==> src/rtl/tt_bin_clock_pkg.sv <==
// Shared definitions for the binary clock button front-end and clock core.
//   ID_*          : 2-bit command codes on the core's hour/minute/seconds _id inputs
//   chan_state_e  : per-field button channel state
//   cnt_w()       : counter width for a cycle-count parameter, never below 1 bit
package tt_bin_clock_pkg;

  localparam logic [1:0] ID_IDLE = 2'b00;
  localparam logic [1:0] ID_INC  = 2'b01;
  localparam logic [1:0] ID_DEC  = 2'b10;

  typedef enum logic [1:0] {
    ST_IDLE     = 2'd0,
    ST_HELD_INC = 2'd1,
    ST_HELD_DEC = 2'd2,
    ST_LOCK     = 2'd3
  } chan_state_e;

  function automatic int cnt_w(input int v);
    return $clog2(v < 2 ? 2 : v);
  endfunction

endpackage

==> src/rtl/tt_bin_clock_btn_chan.sv <==
// One clock field's button channel: synchronises and debounces the inc/dec
// buttons, then turns debounced presses into one-cycle command pulses with
// auto-repeat while held.
//   clk_i, rst_i : system clock, async active-high reset
//   btn_i        : raw buttons, [1]=dec [0]=inc
//   id_o         : registered command code (ID_IDLE / ID_INC / ID_DEC)
module tt_bin_clock_btn_chan
  import tt_bin_clock_pkg::*;
#(
  parameter int SYNC_STAGES     = 2,
  parameter int DEBOUNCE_CYCLES = 1000,
  parameter int REPEAT_DELAY    = 12000,
  parameter int REPEAT_PERIOD   = 3000
) (
  input  logic       clk_i,
  input  logic       rst_i,
  input  logic [1:0] btn_i,
  output logic [1:0] id_o
);

  localparam int DBW = cnt_w(DEBOUNCE_CYCLES);
  localparam int RPW = cnt_w(REPEAT_DELAY > REPEAT_PERIOD ? REPEAT_DELAY : REPEAT_PERIOD);
  localparam logic [DBW-1:0] DB_LAST = DBW'(DEBOUNCE_CYCLES - 1);
  localparam logic [RPW-1:0] RD_LOAD = RPW'(REPEAT_DELAY - 1);
  localparam logic [RPW-1:0] RP_LOAD = RPW'(REPEAT_PERIOD - 1);

  logic [1:0][SYNC_STAGES-1:0] sync_q, sync_d;
  logic [1:0][DBW-1:0]         db_cnt_q, db_cnt_d;
  logic [1:0]                  lvl_q, lvl_d;
  chan_state_e                 state_q, state_d;
  logic [RPW-1:0]              rep_q, rep_d;
  logic [1:0]                  id_q, id_d;

  logic inc_d, dec_d;
  assign inc_d = lvl_q[0];
  assign dec_d = lvl_q[1];

  // Synchroniser shift and debounce; the level only flips after the
  // synchronised value has disagreed with it on DEBOUNCE_CYCLES edges in a row.
  always_comb begin
    for (int b = 0; b < 2; b++) begin
      sync_d[b]   = {sync_q[b][SYNC_STAGES-2:0], btn_i[b]};
      lvl_d[b]    = lvl_q[b];
      db_cnt_d[b] = '0;
      if (sync_q[b][SYNC_STAGES-1] != lvl_q[b]) begin
        if (db_cnt_q[b] == DB_LAST) lvl_d[b] = ~lvl_q[b];
        else                        db_cnt_d[b] = db_cnt_q[b] + DBW'(1);
      end
    end
  end

  // Channel FSM; release and lock take priority over any due repeat pulse.
  always_comb begin
    state_d = state_q;
    rep_d   = rep_q;
    id_d    = ID_IDLE;
    case (state_q)
      ST_IDLE: begin
        if (inc_d && dec_d) begin
          state_d = ST_LOCK;
        end else if (inc_d || dec_d) begin
          state_d = inc_d ? ST_HELD_INC : ST_HELD_DEC;
          id_d    = inc_d ? ID_INC : ID_DEC;
          rep_d   = RD_LOAD;
        end
      end
      ST_HELD_INC, ST_HELD_DEC: begin
        if (!inc_d && !dec_d) begin
          state_d = ST_IDLE;
        end else if (inc_d && dec_d) begin
          state_d = ST_LOCK;
        end else if (inc_d != (state_q == ST_HELD_INC)) begin
          // Direction swapped within one cycle: behaves like a fresh press.
          state_d = inc_d ? ST_HELD_INC : ST_HELD_DEC;
          id_d    = inc_d ? ID_INC : ID_DEC;
          rep_d   = RD_LOAD;
        end else if (rep_q == '0) begin
          id_d  = (state_q == ST_HELD_INC) ? ID_INC : ID_DEC;
          rep_d = RP_LOAD;
        end else begin
          rep_d = rep_q - RPW'(1);
        end
      end
      ST_LOCK: begin
        if (!inc_d && !dec_d) state_d = ST_IDLE;
      end
      default: state_d = ST_IDLE;
    endcase
  end

  always_ff @(posedge clk_i or posedge rst_i) begin
    if (rst_i) begin
      sync_q   <= '0;
      db_cnt_q <= '0;
      lvl_q    <= '0;
      state_q  <= ST_IDLE;
      rep_q    <= '0;
      id_q     <= ID_IDLE;
    end else begin
      sync_q   <= sync_d;
      db_cnt_q <= db_cnt_d;
      lvl_q    <= lvl_d;
      state_q  <= state_d;
      rep_q    <= rep_d;
      id_q     <= id_d;
    end
  end

  assign id_o = id_q;

endmodule

==> src/rtl/tt_bin_clock_buttons.sv <==
// Button front-end for the binary clock core: three independent channels
// (hour, minute, seconds) each turning raw inc/dec buttons into _id codes.
//   clk_i, rst_i   : system clock, async active-high reset
//   btn_inc_i      : raw increment buttons, [2]=hour [1]=minute [0]=seconds
//   btn_dec_i      : raw decrement buttons, same mapping
//   hour_id_o, minute_id_o, seconds_id_o : command codes to the core
module tt_bin_clock_buttons
  import tt_bin_clock_pkg::*;
#(
  parameter int SYNC_STAGES     = 2,
  parameter int DEBOUNCE_CYCLES = 1000,
  parameter int REPEAT_DELAY    = 12000,
  parameter int REPEAT_PERIOD   = 3000
) (
  input  logic       clk_i,
  input  logic       rst_i,
  input  logic [2:0] btn_inc_i,
  input  logic [2:0] btn_dec_i,
  output logic [1:0] hour_id_o,
  output logic [1:0] minute_id_o,
  output logic [1:0] seconds_id_o
);

  logic [2:0][1:0] id;

  for (genvar g = 0; g < 3; g++) begin : g_chan
    tt_bin_clock_btn_chan #(
      .SYNC_STAGES    (SYNC_STAGES),
      .DEBOUNCE_CYCLES(DEBOUNCE_CYCLES),
      .REPEAT_DELAY   (REPEAT_DELAY),
      .REPEAT_PERIOD  (REPEAT_PERIOD)
    ) u_chan (
      .clk_i(clk_i),
      .rst_i(rst_i),
      .btn_i({btn_dec_i[g], btn_inc_i[g]}),
      .id_o (id[g])
    );
  end

  assign hour_id_o    = id[2];
  assign minute_id_o  = id[1];
  assign seconds_id_o = id[0];

endmodule

==> config.mk <==
export PLATFORM = asap7
export DESIGN_NAME = tt_bin_clock_buttons
export DESIGN_NICKNAME = d
export VERILOG_FILES = /design/src/rtl/tt_bin_clock_pkg.sv /design/src/rtl/tt_bin_clock_btn_chan.sv /design/src/rtl/tt_bin_clock_buttons.sv
export SDC_FILE = /design/constraint.sdc
export NUM_CORES = 1
export LEC_CHECK = 0
export BUFFER_PORTS_ARGS = -buffer_cell BUFx2_ASAP7_75t_R
export CAP_MARGIN = 15
export CORE_MARGIN = 3
export CORE_UTILIZATION = 45
export CORNER = WC
export DETAILED_ROUTE_END_ITERATION = 12
export HOLD_SLACK_MARGIN = 8.0
export PLACE_DENSITY = 0.7
export REMOVE_ABC_BUFFERS = 1
export SLEW_MARGIN = 0
export SYNTH_ARGS = -nofsm -noshare
export SYNTH_HDL_FRONTEND = slang
export SYNTH_SLANG_ARGS = --single-unit
==> constraint.sdc <==
# times in ps, capacitances in fF
create_clock -name clk_i -period 1475 [get_ports clk_i]
set_clock_uncertainty 10 [all_clocks]
set_input_delay 0 -clock clk_i [delete_from_list [all_inputs] [get_ports clk_i]]
set_output_delay 0 -clock clk_i [all_outputs]
set_load 1 [all_outputs]
==> impl_metrics.py, run 1 <==
metrics = {
    "place": {
        "io_buffers": 13,
        "post-dp-hpwl_um": 966,
        "gp_congestion": 0.548,
    },
    "clock_tree": {
        "cts.sinks": 132,
        "cts_buffer_depth": 2,
        "cts_tree": "built",
        "clock_latency_ps": 123,
        "clk_pin_slew_ps": 22,
        "htreeDepth": 4,
        "post-cts-setup-buffers": 0,
        "hold_buffers": 41,
        "clockRootBuffer": "BUFx4",
        "cts-buffers-inserted": 17,
    },
    "timing": {
        "worst_pin_slew_ps": 213,
        "finalMaxSlewViolations": 0,
        "final_hold_viol_count": 0,
        "rsz0062_at_grt": "no",
        "fmaxAchievable_mhz": 2170,
        "fin_tns_setup_ps": 0,
        "min_period_ps": 461,
        "setup_viol": 0,
        "fin_crit_sh_pct": 31.2,
        "slew-limit-headroom_pct": 33.5,
    },
    "floorplanning": {
        "core_region_area_um2": 200,
        "start_util_pct": 46.2,
        "row_count": 52,
        "die_w_um": 20.3,
        "ios": 14,
        "dieArea_um2": 413,
        "die_y_um": 20.3,
    },
    "synthesis": {
        "yosysWarnings": 1,
        "synth_area_leaders": "DFFASRHQNx1 (54%), AND3x1 (6.6%), NAND2x1 (5.0%)",
        "synth_cell_types": 30,
        "synth_top_area_cell": "DFFASRHQNx1",
        "synth_cells": 577,
        "ys.flop_type": "DFFASRHQNx1",
        "netlist_area_um2": 92.4,
        "ys_seq_elements": 132,
        "yosysSeqAreaShare_pct": 54.1,
        "synth.avg_cell_area_um2": 0.160,
        "async_reset_ff_share_pct": 100,
        "synth_top_area_share_pct": 54.1,
    },
    "layout": {
        "layout-drive-gt1-share_pct": 29.1,
        "nNetsFinal": 781,
        "syn2layout_area_growth_pct": 19.3,
        "diodes": 0,
        "nFillCells": 998,
    },
    "drt": {
        "dr.pass1.iters": 4,
        "post-route-drc-count": 0,
        "drt-total-wl_um": 1380,
        "vias": 5734,
        "wl_per_cell_um": 1.54,
        "drtIter0Drc": 136,
        "postRouteAntennaNets": 0,
        "avgViaCountPerCell": 6.44,
    },
    "run": {
        "cap_violations": 0,
    },
    "pwr": {
        "powerDensity_nw_per_um2": 1370,
        "max-vdd-ir-drop_mv": 0.554,
        "p_leak_nw": 1220,
        "power_w": 0.000151,
    },
    "global_route": {
        "grt_pass1_wl_um": 2370,
        "gr-usage-m4_pct": 1.72,
        "grt-busiest-layer": "M2",
        "gr-usage-m3_pct": 8.58,
        "grt_start_max_net_pins": 77,
        "track_usage_pct": 4.21,
        "grt_pass1_vias": 5351,
        "overflow": 0,
        "grt.m2_usage_pct": 8.99,
    },
    "worst_setup_path": {
        "crit_buf_inv": 0,
        "crit_path_end_kind": "flop",
        "crit_chain": "XOR2x2 > AND4x1 > AND2x4 > AO21x1 > OR2x2",
        "cp_top_family": "simple AND/OR/NAND/NOR gates",
        "cp.required_ps": 1555,
        "path_class": "flop to flop",
        "arrival_ps": 541,
        "cp_max_fo": 9,
        "critPathSlowestCell": "DFFASRHQNx1",
        "max_stage_delay_ps": 142,
        "setup.worst_path.start_class": "flop",
    },
    "status": {
        "status": "completed",
    },
    "worst_hold_path": {
        "hp-class": "primary input to async pin",
    },
}
[worst paths after layout]
| kind | startpoint | to | slack, ps | cells past startpoint |
|---|---|---|---|---|
| hold / removal | rst_i | g_chan[1].u_chan.rep_q[13]$_DFFE_PP0P_ | 22 | 7 |
| min in group clk_i | btn_dec_i[2] | g_chan[2].u_chan.sync_d[3]$_DFF_PP0_ | 23 | 7 |
| max in group asynchronous | rst_i | g_chan[1].u_chan.db_cnt_q[3]$_DFF_PP0_ | 1330 | 7 |
| setup reg to reg | g_chan[1].u_chan.lvl_q[0]$_DFFE_PP0P_ | g_chan[1].u_chan.rep_q[2]$_DFFE_PP0P_ | 1014 | 5 |
| hold reg to reg | g_chan[2].u_chan.sync_d[1]$_DFF_PP0_ | g_chan[2].u_chan.sync_q[1]$_DFF_PP0_ | 51 | 1 |
| setup / recovery | g_chan[1].u_chan.lvl_q[0]$_DFFE_PP0P_ | g_chan[1].u_chan.rep_q[2]$_DFFE_PP0P_ | 1014 | 5 |
[placed cells by master (no fill, tap or decap), types with 3 or more instances in the layout]
cell,instances
BUFx8,6
AO21x1,16
OAI21x1,22
AOI21x1,5
TIEHIx1,132
XNOR2x2,18
NOR2x1,7
AND4x1,15
AO32x1,3
AND2x2,47
OR3x1,21
INVx4,3
INVx1,44
XOR2x2,24
OR2x2,36
NAND2x1,53
BUFx2,54
OA21x2,12
DFFASRHQNx1,132
OR4x1,19
AOI22x1,3
BUFx10,21
AND3x1,70
OR5x1,7
AO221x1,3
[layer usage]
layer  share of wire, %  vias to the layer above  routed length [um]
M7                    0                        -                   0
M6                    0                        0                   0
M5                  2.2                        0                  30
M4                  6.7                       36                  92
M3                   52                      216                 713
M2                   39                     3264                 538
M1                    -                     2218                   -
[flip-flops by register name, indices dropped and copies added, names as in the netlist]
register and count:
g_chan.u_chan.sync_d 6, g_chan.u_chan.db_cnt_q 60, g_chan.u_chan.id_o 6, g_chan.u_chan.sync_q 6
g_chan.u_chan.state_q 6, g_chan.u_chan.lvl_q 6, g_chan.u_chan.rep_q 42
[power by group]
group          leakage (nW)  switching, W  internal (W)
combinational           855    0.00000511    0.00000359
sequential              250    0.00000138     0.0000498
clock                   113     0.0000315     0.0000587
[layout make-up]
| class | count | area, um^2 | area share [%] |
|---|---|---|---|
| clock inverters | 4 | 0.321 | 0.291 |
| multi-input cells | 389 | 39.6 | 35.9 |
| tie cells | 132 | 5.77 | 5.23 |
| repair buffers | 55 | 4.16 | 3.77 |
| flip-flops and latches | 132 | 50.0 | 45.4 |
| inverters | 46 | 2.07 | 1.88 |
| clock buffers | 28 | 5.34 | 4.84 |
| well taps | 104 | 3.03 | 2.75 |
[cell usage after synthesis, drive strengths merged, types with 7 or more instances]
| master | number |
|---|---|
| DFFASRHQN | 132 |
| AND3 | 71 |
| NAND2 | 53 |
| AND2 | 48 |
| INV | 46 |
| OR2 | 36 |
| XOR2 | 24 |
| OAI21 | 22 |
| OR3 | 21 |
| OR4 | 19 |
| XNOR2 | 18 |
| AO21 | 16 |
| AND4 | 15 |
| OA21 | 12 |
| BUF | 9 |
| NOR2 | 7 |
| OR5 | 7 |
[metrics by stage]
| stage | hold slack (ps) | instances | utilization (%) | area [um^2] | setup slack [ps] |
|---|---|---|---|---|---|
| after floorplan | -28.9 | 699 | - | 97.4 | 837 |
| after global placement | -3.08 | 817 | 50.7 | 102 | 1028 |
| after detailed placement | -2.94 | 817 | 50.7 | 102 | 1023 |
| after CTS | 18.4 | 890 | 55.1 | 110 | 1018 |
| after global routing | 16.9 | 890 | 55.1 | 110 | 1004 |
| final | 21.9 | 890 | 55.1 | 110 | 1014 |
[kinds of logic (layout without fill, tap and decap cells)]
| group | after synthesis | in the layout | share of synthesized area [%] |
|---|---|---|---|
| buffers and inverters | 55 | 133 | 3.00 |
| XOR/XNOR | 42 | 42 | 7.29 |
| other | 1 | 132 | 0.0473 |
| flip-flops | 132 | 132 | 54.1 |
| AO/OA/AOI/OAI | 66 | 66 | 7.89 |
| AND/OR/NAND/NOR | 281 | 281 | 27.6 |
[tightest hold or removal path, delay by kind of cell]
family	cells	cell delay [ps]
buffers and inverters	7	200
(Power assumes the default switching activity.)
==> inputs of run 2 (changes only) <==
Clock period 1475 ps to 440 ps, I/O delays scaled along.
==> run 2 against run 1 <==
  * Wire length is 6.0% higher
  * Die area did not move
  * Non-clock buffer count grew 59
  * Worst setup slack got worse by 1000 ps
  * Maximum frequency rose by 6.9%
  * Core utilization grew 1.9 points
  * Cell count rose by 6.6%
  * Combinational power rose to 3.6 times the previous value
==> impl_metrics.py, run 2 (same netlist as run 1, synthesis figures left out) <==
metrics = {
    "status": {
        "status": "completed",
    },
    "pwr": {
        "power_frac_clock_pct": 57.7,
        "power_w": 0.000484,
        "netSwitchingFraction_pct": 28.3,
        "switchingPower_w": 0.000137,
        "p_leak_nw": 1290,
        "p_seq_share_pct": 35.1,
        "powerDensity_nw_per_um2": 4240,
        "max-vdd-ir-drop_mv": 2.69,
        "intPower_w": 0.000346,
        "power_frac_comb_pct": 7.2,
    },
    "worst_setup_path": {
        "cp.required_ps": 519,
        "regToRegEndpoint": "g_chan[1].u_chan.db_cnt_q[9]$_DFF_PP0_",
        "cp_max_fo": 3,
        "critPathSlowestCell": "DFFASRHQNx1",
        "r2r_cells": 5,
        "crit_path_end_kind": "flop",
        "endpoint": "g_chan[1].u_chan.db_cnt_q[9]$_DFF_PP0_",
        "arrival_ps": 510,
        "setup.worst_path.start_class": "flop",
        "startpoint": "g_chan[1].u_chan.db_cnt_q[2]$_DFF_PP0_",
        "max_stage_delay_ps": 107,
        "path_class": "flop to flop",
        "crit_chain": "OR5x1 > OR4x1 > OR2x2 > XOR2x2 > AND2x2",
        "r2r_slack_ps": 9,
        "r2r_start": "g_chan[1].u_chan.db_cnt_q[2]$_DFF_PP0_",
    },
    "timing": {
        "fin_crit_sh_pct": 97.9,
        "final.setup.worst_slack_ps": 9.12,
        "worst_pin_slew_ps": 133,
        "min_period_ps": 431,
        "fin_tns_setup_ps": 0,
        "final_hold_viol_count": 0,
        "fmaxAchievable_mhz": 2320,
        "setup_viol": 0,
        "rsz0062_at_grt": "no",
        "slew-limit-headroom_pct": 58.3,
        "finalMaxSlewViolations": 0,
    },
    "drt": {
        "avgViaCountPerCell": 6.21,
        "drtIter0Drc": 197,
        "post-route-drc-count": 0,
        "vias": 5898,
        "wl_per_cell_um": 1.54,
        "dr.pass1.iters": 2,
        "drt-total-wl_um": 1460,
        "postRouteAntennaNets": 0,
    },
    "clock_tree": {
        "cts_buffer_depth": 2,
        "post-cts-setup-buffers": 0,
        "clockRootBuffer": "BUFx4",
        "cts.sinks": 132,
        "clk_pin_slew_ps": 24,
        "clock_latency_ps": 123,
        "cts_tree": "built",
        "cts-buffers-inserted": 17,
        "htreeDepth": 4,
    },
    "layout": {
        "largest_reg_flops": 60,
        "nFillCells": 1029,
        "utilization_pct": 57.1,
        "top_regs": "g_chan.u_chan.db_cnt_q: 60 flops, g_chan.u_chan.rep_q: 42 flops",
        "syn2layout_area_growth_pct": 23.5,
        "diodes": 0,
        "nNetsFinal": 840,
        "layout-drive-gt1-share_pct": 34.1,
        "seq_area_um2": 50.0,
        "multi_input_area_um2": 39.6,
        "top_register": "g_chan.u_chan.db_cnt_q",
        "most-common-layout-cells": "DFFASRHQNx1 (132), TIEHIx1 (132), BUFx2 (107), AND3x1 (70), NAND2x1 (53)",
        "stdcell_area_um2": 114,
    },
    "floorplanning": {
        "die_y_um": 20.3,
        "start_util_pct": 46.2,
        "die_w_um": 20.3,
        "dieArea_um2": 413,
        "core_region_area_um2": 200,
        "ios": 14,
        "row_count": 52,
    },
    "place": {
        "io_buffers": 13,
        "placed_area_um2": 106,
        "pre_cts_slack_ps": 16.3,
        "post-dp-hpwl_um": 1060,
        "gp_congestion": 0.545,
    },
    "global_route": {
        "grt_pass1_vias": 5716,
        "overflow": 0,
        "grt_start_max_net_pins": 52,
        "grt_pass1_wl_um": 2490,
        "track_usage_pct": 4.42,
    },
    "worst_hold_path": {
        "hp-class": "primary input to async pin",
    },
    "run": {
        "cap_violations": 0,
    },
}
## run 2: changes by cell type in the layout (fill, tap and decap cells not counted), sizes merged
cell and change:
BUF +53, INV +6
## run 2: power by group through the flow
stage	Sequential, W	Combinational [W]	Clock, W
after floorplan	0.000175	0.0000217	0
after global placement	0.000174	0.0000290	0
after detailed placement	0.000174	0.0000294	0
after CTS	0.000170	0.0000345	0.000283
after global routing	0.000170	0.0000371	0.000292
final	0.000170	0.0000347	0.000279
## run 2: area by class of cell
cell class	instances	area share [%]
clock buffer	22	3.74
clock inverter	10	0.753
inverter	46	1.81
multi-input combinational	389	34.7
sequential	132	43.8
tap	104	2.66
tie	132	5.06
timing repair buffer	114	7.49
## run 2: what timing repair did
item / CTS / global route
hold buffers: 41 / 0
setup endpoints to repair: 0 / 0
hold endpoints to repair: 95 / 0
## run 2: routing by layer
layer  track usage, %  vias to the layer above  wire, um
M7                  0                        -         0
M6                  0                        0         0
M5               1.16                        0        25
M4               1.46                       24        75
M3               9.62                      147       799
M2               9.15                     3391       557
M1                  -                     2336         -
## run 2: how the worst min path moves through the flow
| stage | endpoint | slack, ps | depth (start not counted) |
|---|---|---|---|
| after floorplan | g_chan[0].u_chan.sync_d[1]$_DFF_PP0_ | -29 | 0 |
| after global placement | g_chan[1].u_chan.sync_d[1]$_DFF_PP0_ | -3 | 1 |
| after detailed placement | g_chan[1].u_chan.sync_d[1]$_DFF_PP0_ | -3 | 1 |
| after CTS | g_chan[2].u_chan.sync_d[1]$_DFF_PP0_ | 20 | 7 |
| after global routing | g_chan[0].u_chan.sync_d[1]$_DFF_PP0_ | 18 | 7 |
| final | g_chan[1].u_chan.sync_q[1]$_DFF_PP0_ | 20 | 7 |
## run 2: per-stage QoR
step                hold slack (ps)  std cells
finish                         19.8        949
global route                   18.3        949
detailed placement            -2.98        876
global placement              -3.15        876
CTS                            19.7        949
floorplan                     -28.9        699
## run 2: critical path, delay by kind of cell, from the launching register on
| family | cells | cell delay, ps |
|---|---|---|
| simple gates | 4 | 230 |
| flops | 1 | 107 |
| xor+xnor | 1 | 50 |
==> inputs of run 3 (changes only) <==
Settings changed: ABC_AREA set to 1.
==> run 3 against run 2 <==
  * Clock power rose by 4%
  * Worst setup slack improved by 11 ps
  * Largest cell class unchanged
  * Die area rose by 7.4%
  * Cell area rose by 6.7%
  * Critical path type unchanged
  * Sequential share of layout area fell by 2.8 points
  * Count of clock-buffer cells in the layout rose by 1
==> impl_metrics.py, run 3 <==
metrics = {
    "timing": {
        "final.setup.worst_slack_ps": 19.8,
        "rsz0062_at_grt": "no",
        "fin_crit_sh_pct": 95.5,
        "whs_ps": 19.9,
        "min_period_ps": 420,
        "finalMaxSlewViolations": 0,
        "final_hold_viol_count": 0,
        "fmaxAchievable_mhz": 2380,
        "worst_pin_slew_ps": 117,
        "slew-limit-headroom_pct": 63.5,
        "setup_viol": 0,
        "fin_tns_setup_ps": 0,
    },
    "worst_setup_path": {
        "cp_top_family": "buffers and inverters",
        "setup.worst_path.start_class": "flop",
        "arrival_ps": 498,
        "cp.required_ps": 518,
        "max_stage_delay_ps": 100,
        "crit_path_end_kind": "flop",
        "crit_buf_inv": 3,
        "critPathSlowestCell": "DFFASRHQNx1",
        "crit_chain": "BUFx2 > INVx2 > AO21x1 > AND2x2 > NOR2x2 > AOI21x1 > BUFx2 > NAND3x1",
        "path_class": "flop to flop",
        "cp_max_fo": 5,
        "crit_top_cell": "BUFx2",
    },
    "floorplanning": {
        "row_count": 54,
        "dieArea_um2": 444,
        "die_w_um": 21.1,
        "ios": 14,
        "start_util_pct": 46.7,
        "die_y_um": 21.1,
        "core_region_area_um2": 219,
    },
    "pwr": {
        "powerDensity_nw_per_um2": 4010,
        "power_w": 0.000489,
        "p_leak_nw": 1320,
        "max-vdd-ir-drop_mv": 2.33,
    },
    "clock_tree": {
        "cts.sinks": 132,
        "clk_pin_slew_ps": 23,
        "cts_buffer_depth": 2,
        "clockRootBuffer": "BUFx4",
        "cts-buffers-inserted": 17,
        "clock_latency_ps": 125,
        "htreeDepth": 4,
        "post-cts-setup-buffers": 0,
        "cts_tree": "built",
    },
    "place": {
        "io_buffers": 13,
        "pre_cts_slack_ps": 21.4,
        "placed_area_um2": 113,
        "post-dp-hpwl_um": 1100,
        "gp_congestion": 0.526,
    },
    "layout": {
        "multi_input_area_um2": 47.0,
        "largest_reg_flops": 60,
        "stdcell_area_um2": 122,
        "syn2layout_area_growth_pct": 19.3,
        "most-common-layout-cells": "DFFASRHQNx1 (132), TIEHIx1 (132), INVx1 (100), NAND2x1 (84), BUFx2 (68)",
        "seq_area_um2": 50.0,
        "top_regs": "g_chan.u_chan.db_cnt_q: 60 flops, g_chan.u_chan.rep_q: 42 flops",
        "top_register": "g_chan.u_chan.db_cnt_q",
        "nFillCells": 1126,
        "diodes": 0,
        "layout-drive-gt1-share_pct": 23.0,
        "nNetsFinal": 935,
    },
    "synthesis": {
        "netlist_area_um2": 102,
        "synth.avg_cell_area_um2": 0.145,
        "ys.flop_type": "DFFASRHQNx1",
        "yosysWarnings": 1,
        "synth_top_area_cell": "DFFASRHQNx1",
        "netlist_top_cells_count": "DFFASRHQNx1 (132), INVx1 (101), NAND2x1 (84)",
        "synth_area_leaders": "DFFASRHQNx1 (49%), NAND2x1 (7.2%), NOR2x1 (5.7%)",
        "yosysSeqAreaShare_pct": 49.0,
        "ys_seq_elements": 132,
        "synth_cells": 705,
        "async_reset_ff_share_pct": 100,
        "synth_cell_types": 27,
        "synth_top_area_share_pct": 49.0,
        "synth_most_common_cell": "DFFASRHQNx1",
    },
    "global_route": {
        "overflow": 0,
        "grt-busiest-layer": "M2",
        "grt.m2_usage_pct": 10.0,
        "gr-usage-m3_pct": 8.69,
        "track_usage_pct": 4.42,
        "gr-usage-m4_pct": 1.64,
        "grt_pass1_wl_um": 2640,
        "grt_pass1_vias": 5975,
        "grt_start_max_net_pins": 50,
    },
    "drt": {
        "dr.pass1.iters": 3,
        "vias": 6356,
        "post-route-drc-count": 0,
        "drtIter0Drc": 171,
        "wl_per_cell_um": 1.45,
        "drt-total-wl_um": 1520,
        "avgViaCountPerCell": 6.06,
        "postRouteAntennaNets": 0,
    },
    "run": {
        "cap_violations": 0,
    },
    "status": {
        "status": "completed",
    },
    "worst_hold_path": {
        "hp-class": "primary input to async pin",
    },
}
[run 3: cell count changes in the layout (fill, tap and decap cells not counted), moves of 15 or more]
| cell | previous run | this run |
|---|---|---|
| AND2x2 | 47 | 29 |
| AND3x1 | 70 | 51 |
| AO21x1 | 16 | 44 |
| AOI21x1 | 5 | 34 |
| BUFx2 | 107 | 68 |
| INVx1 | 44 | 100 |
| NAND2x1 | 53 | 84 |
| NOR2x1 | 7 | 67 |
| OR2x2 | 36 | 8 |
| OR4x1 | 19 | 4 |
[run 3: through the flow]
stage | std cells | util, %
floorplan | 833 | -
global placement | 975 | 51.8
detailed placement | 975 | 51.8
CTS | 1048 | 55.7
global route | 1048 | 55.7
finish | 1048 | 55.7
[run 3: layer usage]
metal  routed length [um]  share of wire [%]
M7                      0                  0
M6                      0                  0
M5                     24                1.6
M4                    106                7.0
M3                    761                 50
M2                    629                 41
[run 3: path summary, 6_finish.rpt]
path | start | to | slack (ps) | depth (start not counted)
max | g_chan[1].u_chan.lvl_q[0]$_DFFE_PP0P_ | g_chan[1].u_chan.rep_q[2]$_DFFE_PP0P_ | 20 | 8
min | rst_i | g_chan[2].u_chan.rep_q[9]$_DFFE_PP0P_ | 20 | 7
max reg2reg | g_chan[1].u_chan.lvl_q[0]$_DFFE_PP0P_ | g_chan[1].u_chan.rep_q[2]$_DFFE_PP0P_ | 20 | 8
min reg2reg | g_chan[2].u_chan.sync_d[3]$_DFF_PP0_ | g_chan[2].u_chan.sync_q[3]$_DFF_PP0_ | 51 | 1
max in group asynchronous | rst_i | g_chan[1].u_chan.lvl_q[1]$_DFFE_PP0P_ | 329 | 7
min in group clk_i | btn_dec_i[2] | g_chan[2].u_chan.sync_d[3]$_DFF_PP0_ | 22 | 7
[run 3: logic make-up after synthesis]
logic type,Yosys count,synth area share (%)
xor+xnor,30,4.71
buf+inv,111,5.02
compound gates,133,13.7
other cells,1,0.0428
simple gates,298,27.6
flops,132,49.0
[run 3: worst min-delay path: stages]
cell	delay, ps
BUFx2	23
BUFx2	26
BUFx2	26
BUFx2	26
BUFx2	30
INVx4	17
BUFx6f	41
[run 3: report_power, final]
part / internal [W] / switching (W)
registers: 0.000166 / 0.00000313
clock network: 0.000175 / 0.000114
logic: 0.0000102 / 0.0000193
[run 3: cell type report]
class	instances	share of cell area (%)
clock inverter	9	0.634
timing repair buffer	75	4.74
sequential	132	41.1
clock buffer	23	3.72
multi-input combinational	461	38.5
tap	108	2.58
inverter	108	4.01
tie	132	4.74
[run 3: repair_timing]
| action | in CTS | in global routing |
|---|---|---|
| hold endpoints to repair | 138 | 0 |
| setup endpoints to repair | 0 | 1 |
| hold buffers | 41 | 0 |
